===== config.mk =====
export PLATFORM = asap7
export DESIGN_NAME = d_mem_arbiter
export DESIGN_NICKNAME = d
export VERILOG_FILES = /design/src/rtl/d_mem_arbiter.sv
export SDC_FILE = /design/constraint.sdc
export NUM_CORES = 1
export LEC_CHECK = 0
export BUFFER_PORTS_ARGS = -buffer_cell BUFx4_ASAP7_75t_R
export CELL_PAD_IN_SITES_DETAIL_PLACEMENT = 0
export CELL_PAD_IN_SITES_GLOBAL_PLACEMENT = 1
export CORE_ASPECT_RATIO = 1.2
export CORE_UTILIZATION = 42
export CORNER = BC
export CTS_BUF_LIST = BUFx16f_ASAP7_75t_R
export DETAILED_ROUTE_END_ITERATION = 6
export GPL_ROUTABILITY_DRIVEN = 0
export PLACE_DENSITY = 0.95
export SLEW_MARGIN = 20
export SYNTH_ARGS = -nofsm -noshare
export SYNTH_HDL_FRONTEND = slang
export SYNTH_SLANG_ARGS = --single-unit

===== constraint.sdc =====
# times in ps, capacitances in fF
create_clock -name clk -period 475 [get_ports clk]
set_clock_uncertainty 15 [all_clocks]
set_input_delay 23.75 -clock clk [delete_from_list [all_inputs] [get_ports clk]]
set_output_delay 23.75 -clock clk [all_outputs]
set_load 5 [all_outputs]

===== src/rtl/d_mem_arbiter.sv =====
// Two-port arbiter in front of the single-port data memory d_mem; every memory-side signal is registered.
// Define ARB_ROUND_ROBIN_EN for round-robin tie-breaking; otherwise port A wins ties.
module d_mem_arbiter #(
    parameter int DEPTH  = 256,
    parameter int ADDR_W = 32,
    parameter int DATA_W = 32
) (
    input  logic              clk,
    input  logic              reset_n,
    input  logic              A_Req,
    input  logic              A_Write,
    input  logic [ADDR_W-1:0] A_Addr,
    input  logic [DATA_W-1:0] A_WData,
    output logic              A_Ack,
    output logic              A_Err,
    output logic [DATA_W-1:0] A_RData,
    input  logic              B_Req,
    input  logic              B_Write,
    input  logic [ADDR_W-1:0] B_Addr,
    input  logic [DATA_W-1:0] B_WData,
    output logic              B_Ack,
    output logic              B_Err,
    output logic [DATA_W-1:0] B_RData,
    output logic              MemWrite,
    output logic              MemRead,
    output logic [ADDR_W-1:0] Address,
    output logic [DATA_W-1:0] WriteData,
    input  logic [DATA_W-1:0] ReadData
);
    typedef enum logic [1:0] {IDLE, ACCESS, DONE} arbStateT;

    // One extra bit so DEPTH == 2**ADDR_W still compares correctly.
    localparam logic [ADDR_W:0] DEPTH_EXT = (ADDR_W + 1)'(DEPTH);

    arbStateT          stateReg, stateNext;
    logic              grantB;
    logic              selWrite;
    logic [ADDR_W-1:0] selAddr;
    logic [DATA_W-1:0] selWData;
    logic              selRange;
    logic              winBReg;
    logic              latWriteReg;
    logic              latRangeReg;
    logic [DATA_W-1:0] loadData;

`ifdef ARB_ROUND_ROBIN_EN
    logic ptrBReg;

    always_ff @(posedge clk or negedge reset_n) begin
        if (!reset_n) begin
            ptrBReg <= 1'b0;
        end else if (stateReg == IDLE && (A_Req || B_Req)) begin
            ptrBReg <= ~grantB;
        end
    end
`endif

    always_comb begin
        stateNext = stateReg;
`ifdef ARB_ROUND_ROBIN_EN
        grantB = B_Req & (~A_Req | ptrBReg);
`else
        grantB = B_Req & ~A_Req;
`endif
        selWrite = grantB ? B_Write : A_Write;
        selAddr  = grantB ? B_Addr  : A_Addr;
        selWData = grantB ? B_WData : A_WData;
        selRange = ({1'b0, selAddr} < DEPTH_EXT);
        case (stateReg)
            IDLE:    if (A_Req || B_Req) stateNext = ACCESS;
            ACCESS:  stateNext = DONE;
            DONE:    stateNext = IDLE;
            default: stateNext = IDLE;
        endcase
    end

    always_ff @(posedge clk or negedge reset_n) begin
        if (!reset_n) begin
            stateReg <= IDLE;
        end else begin
            stateReg <= stateNext;
        end
    end

    // Stores and out-of-range accesses both return zero read data.
    assign loadData = (~latWriteReg & latRangeReg) ? ReadData : '0;

    always_ff @(posedge clk or negedge reset_n) begin
        if (!reset_n) begin
            winBReg     <= 1'b0;
            latWriteReg <= 1'b0;
            latRangeReg <= 1'b0;
            MemWrite    <= 1'b0;
            MemRead     <= 1'b0;
            Address     <= '0;
            WriteData   <= '0;
            A_Ack       <= 1'b0;
            A_Err       <= 1'b0;
            A_RData     <= '0;
            B_Ack       <= 1'b0;
            B_Err       <= 1'b0;
            B_RData     <= '0;
        end else begin
            case (stateReg)
                IDLE: begin
                    if (A_Req || B_Req) begin
                        winBReg     <= grantB;
                        latWriteReg <= selWrite;
                        latRangeReg <= selRange;
                        Address     <= selAddr;
                        WriteData   <= selWData;
                        MemWrite    <= selWrite & selRange;
                        MemRead     <= ~selWrite & selRange;
                    end
                end
                ACCESS: begin
                    MemWrite <= 1'b0;
                    MemRead  <= 1'b0;
                    if (winBReg) begin
                        B_Ack   <= 1'b1;
                        B_Err   <= ~latRangeReg;
                        B_RData <= loadData;
                    end else begin
                        A_Ack   <= 1'b1;
                        A_Err   <= ~latRangeReg;
                        A_RData <= loadData;
                    end
                end
                DONE: begin
                    A_Ack <= 1'b0;
                    B_Ack <= 1'b0;
                end
                default: ;
            endcase
        end
    end
endmodule


==> flow_summary.json, run 1 <==
{
  "yosys.area.top_type_share": 0.4932,
  "cts_root_buffer": "BUFx16f",
  "cap_violations": 0,
  "nets": 1435,
  "syn-cell-area_um2": 106.8,
  "clk_latency_ps": 46,
  "cts_max_path_buffers": 2,
  "timing.final.crit_share": 0.5820,
  "dpl_cell_area_um2": 142.2,
  "hold_slack_ps": 1.306,
  "drt_iter0_drc": 277,
  "ff_latch_area_um2": 52.69,
  "setup_ws_ps": 198.6,
  "syn_inst": 809,
  "dp_cells": 1313,
  "start_util": 0.4257,
  "num-fill-cells": 1348,
  "post_drt_via_cell_ratio": 6.366,
  "critPathArrivalTime_ps": 290,
  "setup_viol_count_final": 0,
  "worstPathRequired_ps": 489,
  "post-route-util": 0.6102,
  "clock_sinks": 139,
  "drt_pre_antenna_iters": 4,
  "routedWlPerCell_um": 1.991,
  "die_x_um": 16.56,
  "layout_commonest_cell": "BUFx4",
  "cts_resized": 0,
  "min_path_type": "in -> reg",
  "end_kind": "register",
  "fin_area_um2": 153.2,
  "numCtsBuffers": 17,
  "path_max_fanout": 71,
  "clk_pin_slew_worst_paths_ps": 10,
  "cts_setup_buffers": 0,
  "cts_tree": "built",
  "leakage_nw": 82.80,
  "tns_ps": 0,
  "remaining_drc_errors": 0,
  "top_level_ports": 300,
  "vias": 8963,
  "grt_pass1_wl_mm": 4.418,
  "die-area_um2": 322.4,
  "wirelength_mm": 2.803,
  "status": "complete, no violations",
  "design.core.area_um2": 251.0,
  "grt_pass1_vias": 8442,
  "netlist-cell-type-count": 26,
  "crit_type": "in -> reg",
  "fin_crit_ps": 276.4,
  "vdd_drop_max_mv": 5.031,
  "yosys_warnings": 1,
  "multiInputGateArea_um2": 42.49,
  "synth_area_leaders": "DFFASRHQNx1, AO21x1, OA21x2, INVx1, NOR2x1",
  "relSlewSlack": 0.2074,
  "start_kind": "primary input",
  "hpwl_mm": 1.950,
  "worst_pin_slew_ps": 253.6,
  "rsz0062_at_grt": "no",
  "port_buffers": 299,
  "final_cell_mix": "BUFx4, AO21x1, INVx1",
  "n_antenna_cell": 0,
  "rows": 64,
  "final_cells": 1408,
  "area_growth_syn_to_layout_pct": 43.35,
  "final_antenna_net_count": 0,
  "hold_viol_final": 0,
  "powerDensity_mw_per_mm2": 13240,
  "synth-seq-cells": 139,
  "fmax_mhz": 3617,
  "report.power.total_mw": 2.028,
  "grt_max_degree": 72,
  "synth_top_cell_by_area": "DFFASRHQNx1",
  "grt_overflow_total": 0,
  "cts_max_level": 4,
  "die_y_um": 19.47,
  "layout-drive-gt1-share": 0.3703,
  "slew_violations": 0,
  "yosysSeqAreaShare": 0.4932,
  "grt.total_usage": 0.1051,
  "dp_slack_ps": 181.6,
  "synth.avg_cell_area_um2": 0.1321
}
## registers in the layout, summed over array words and instances, names as in the netlist
register     flops
B_Ack            1
WriteData       32
A_RData         32
MemWrite         1
B_Err            1
MemRead          1
latWriteReg      1
stateReg         2
latRangeReg      1
Address         32
winBReg          1
A_Err            1
A_Ack            1
B_RData         32
## critical path, cell delays in order
cell and delay (ps):
BUFx4 44, NOR2x1 22, OR3x2 30, INVx2 59
OA21x2 31, AO32x1 18
## path summary, 6_finish.rpt
check / slack, ps / end / start / depth (start not counted)
max in group asynchronous: 349 / A_RData[20] / reset_n / 4
max reg2reg: 203 / MemWrite / stateReg[1] / 5
max: 199 / MemWrite / A_Req / 6
min reg2reg: 32 / MemWrite / MemWrite / 2
min: 1 / WriteData[2] / A_WData[2] / 4
min in group asynchronous: 10 / Address[27] / reset_n / 3
## metal layers
layer | track usage | wire length (µm) | vias to the layer above
M1 | - | - | 3426
M2 | 0.2242 | 950 | 4660
M3 | 0.1989 | 1315 | 719
M4 | 0.05572 | 378 | 158
M5 | 0.04085 | 159 | 0
M6 | 0 | 0 | 0
M7 | 0 | 0 | -
## cell families after synthesis
logic type      synth area share
flops                     0.4932
compound gates            0.2413
other cells            0.0004094
simple gates              0.1561
buf+inv                   0.1090
## synthesized netlist by cell type, drive strengths merged
master	number
AND3	35
INV	142
OR5	1
DFFASRHQN	139
OA21	68
NOR3	1
AO21	196
TIEHI	1
AO32	2
NAND2	2
NOR2	65
AO211	2
AO31	1
AOI22	1
OAI21	1
BUF	65
AOI21	2
OR3	65
AND2	4
AO22	2
OR4	14
## report_power, final
| group | total, mW | switching (mW) | internal, mW |
|---|---|---|---|
| Combinational | 0.923 | 0.506 | 0.417 |
| Clock | 0.534 | 0.198 | 0.336 |
| Sequential | 0.571 | 0.0535 | 0.517 |
## area by class of cell
class | count | share of cell area
clock inverter | 13 | 0.005236
inverter | 142 | 0.04084
sequential | 139 | 0.3440
clock buffer | 17 | 0.03560
tie | 139 | 0.03970
multi-input combinational | 462 | 0.2774
timing repair buffer | 368 | 0.2328
tap | 128 | 0.02437
## timing repair
action | CTS | global route
endpoints found under the hold margin | 132 | 9
hold buffers | 56 | 9
setup endpoints to repair | 0 | 0
Note: power is estimated with default switching activity, not from simulation.
==> inputs of run 2 (changes only) <==
--- a/config.mk
+++ b/config.mk
@@ -9,12 +9,12 @@
 export CELL_PAD_IN_SITES_DETAIL_PLACEMENT = 0
 export CELL_PAD_IN_SITES_GLOBAL_PLACEMENT = 1
 export CORE_ASPECT_RATIO = 1.2
-export CORE_UTILIZATION = 42
+export CORE_UTILIZATION = 39
 export CORNER = BC
 export CTS_BUF_LIST = BUFx16f_ASAP7_75t_R
 export DETAILED_ROUTE_END_ITERATION = 6
 export GPL_ROUTABILITY_DRIVEN = 0
-export PLACE_DENSITY = 0.95
+export PLACE_DENSITY = 0.93
 export SLEW_MARGIN = 20
 export SYNTH_ARGS = -nofsm -noshare
 export SYNTH_HDL_FRONTEND = slang
==> constraint.sdc (replaced) <==
# times in ps, capacitances in fF
create_clock -name clk -period 290 [get_ports clk]
set_clock_uncertainty 15 [all_clocks]
set_input_delay 14.5 -clock clk [delete_from_list [all_inputs] [get_ports clk]]
set_output_delay 14.5 -clock clk [all_outputs]
set_load 5 [all_outputs]
==> run 2 against run 1 <==
Effect of this change: final cell count is 10% higher; register-to-register slack worse by 160 ps; worst hold slack better by 0.77 ps; sequential share of layout area is 2.4 points lower; routed wire length is 8.1% higher; non-clock buffer count is 139 higher; via count is 8.7% higher; clock-buffer cell count stayed put; critical path depth is 1 higher; core utilization is 0.29 points higher; first-iteration DRC count is 39% lower; highest routed layer unchanged.
==> flow_summary.json, run 2 (synthesis gave the netlist of run 1 again) <==
{
  "timing.final.crit_share": 0.8528,
  "post_drt_via_cell_ratio": 6.272,
  "power.internal_mw": 2.182,
  "final_cell_mix": "BUFx4, AO21x1, BUFx2",
  "hpwl_mm": 2.094,
  "cts_setup_buffers": 0,
  "layout_commonest_cell": "BUFx4",
  "relSlewSlack": 0.4846,
  "area_growth_syn_to_layout_pct": 54.05,
  "clk_latency_ps": 46,
  "p_switching_mw": 1.310,
  "port_buffers": 299,
  "worst_pin_slew_ps": 164.9,
  "start_kind": "register",
  "min_path_type": "in -> reg",
  "tns_ps": 0,
  "clk_pin_slew_worst_paths_ps": 9,
  "worstPathRequired_ps": 305,
  "wirelength_mm": 3.029,
  "sw_frac_of_total": 0.3752,
  "power_frac_seq": 0.260,
  "wl_m3_mm": 1.449,
  "path_max_fanout": 67,
  "start_util": 0.3980,
  "fmax_mhz": 4043,
  "remaining_drc_errors": 0,
  "rsz0062_at_grt": "no",
  "fin_crit_ps": 247.3,
  "die_y_um": 20.13,
  "cts_root_buffer": "BUFx16f",
  "cts_max_level": 4,
  "route.m4.wl_um": 405,
  "slew_violations": 0,
  "clock_sinks": 139,
  "grt_overflow_total": 0,
  "ff_latch_area_um2": 52.69,
  "final_antenna_net_count": 0,
  "die-area_um2": 344.4,
  "grt_pass1_vias": 9478,
  "nets": 1574,
  "status": "complete, no violations",
  "power_frac_clock": 0.263,
  "multiInputGateArea_um2": 42.49,
  "cts_resized": 0,
  "vias": 9741,
  "wl_m2_mm": 1.016,
  "rows": 66,
  "layout-drive-gt1-share": 0.4356,
  "cap_violations": 0,
  "cts_tree": "built",
  "routedWlPerCell_um": 1.950,
  "grt_max_degree": 69,
  "grt_pass1_wl_mm": 4.795,
  "crit_type": "reg -> reg",
  "cts_max_path_buffers": 2,
  "powerDensity_mw_per_mm2": 21220,
  "drt_iter0_drc": 169,
  "leakage_nw": 91.57,
  "grt.total_usage": 0.1071,
  "drt_pre_antenna_iters": 6,
  "end_kind": "register",
  "vdd_drop_max_mv": 8.873,
  "combinationalPowerShare": 0.476,
  "final_cells": 1553,
  "setup_viol_count_final": 0,
  "num-fill-cells": 1396,
  "dp_cells": 1331,
  "numCtsBuffers": 17,
  "die_x_um": 17.11,
  "critPathArrivalTime_ps": 263,
  "n_antenna_cell": 0,
  "top_level_ports": 300,
  "design.core.area_um2": 268.5,
  "hold_viol_final": 0
}
## run 2: changes by cell type in the layout (fill, tap and decap cells not counted), sizes merged
cell,before,now
BUF,385,524
CKINVDC,0,1
INV,155,156
## run 2: through the flow
| step | total power [mW] | area [µm²] | worst slack, ps | util | hold WS [ps] |
|---|---|---|---|---|---|
| floorplan | 2.024 | 112.9 | 104.2 | - | -17.40 |
| CTS | 3.505 | 164.4 | 41.56 | 0.6123 | 0.04437 |
| finish | 3.492 | 164.6 | 42.68 | 0.6131 | 2.078 |
| detailed placement | 2.471 | 143.9 | 63.04 | 0.5358 | 25.76 |
| global placement | 2.465 | 143.9 | 63.59 | 0.5358 | 25.91 |
| global route | 3.597 | 164.6 | 31.13 | 0.6131 | 0.4581 |
## run 2: worst paths after layout
path / start / endpoint / slack, ps / cells after the start
min: B_WData[28] / WriteData[28] / 2 / 4
min reg2reg: MemRead / MemRead / 33 / 2
max in group asynchronous: reset_n / Address[1] / 163 / 6
max reg2reg: stateReg[1] / latWriteReg / 43 / 7
min in group asynchronous: reset_n / B_RData[22] / 6 / 5
max: stateReg[1] / latWriteReg / 43 / 7
## run 2: power by group through the flow
stage | logic [mW] | registers [mW] | clock network [mW]
after global routing | 1.73 | 0.916 | 0.953
after global placement | 1.55 | 0.917 | 0
final | 1.66 | 0.908 | 0.920
after floorplan | 1.12 | 0.909 | 0
after detailed placement | 1.55 | 0.919 | 0
after CTS | 1.67 | 0.909 | 0.930
## run 2: area by class of cell
cell class,count,area share
clock inverter,15,0.008681
inverter,142,0.03800
timing repair buffer,507,0.2816
multi-input combinational,462,0.2581
tie,139,0.03694
tap,132,0.02339
clock buffer,17,0.03313
sequential,139,0.3201
## run 2: what timing repair did
item,4_1_cts,5_1_grt
hold endpoints to repair,202,3
hold buffers,187,3
endpoints found under the setup margin,0,0
## run 2: worst max-delay path: stages, from the launching register on
cell	delay (ps)
DFFASRHQNx1	58
INVx1	15
OR3x2	17
BUFx3	55
NOR3x1	22
BUFx2	20
AOI21x1	8
BUFx2	16
## run 2: per-layer routing
layer | track usage | vias to the layer above | share of wire
M4 | 0.05215 | 153 | 0.13
M7 | 0 | - | 0
M3 | 0.2115 | 793 | 0.48
M6 | 0 | 0 | 0
M5 | 0.04154 | 0 | 0.052
M1 | - | 3706 | -
M2 | 0.2216 | 5089 | 0.34
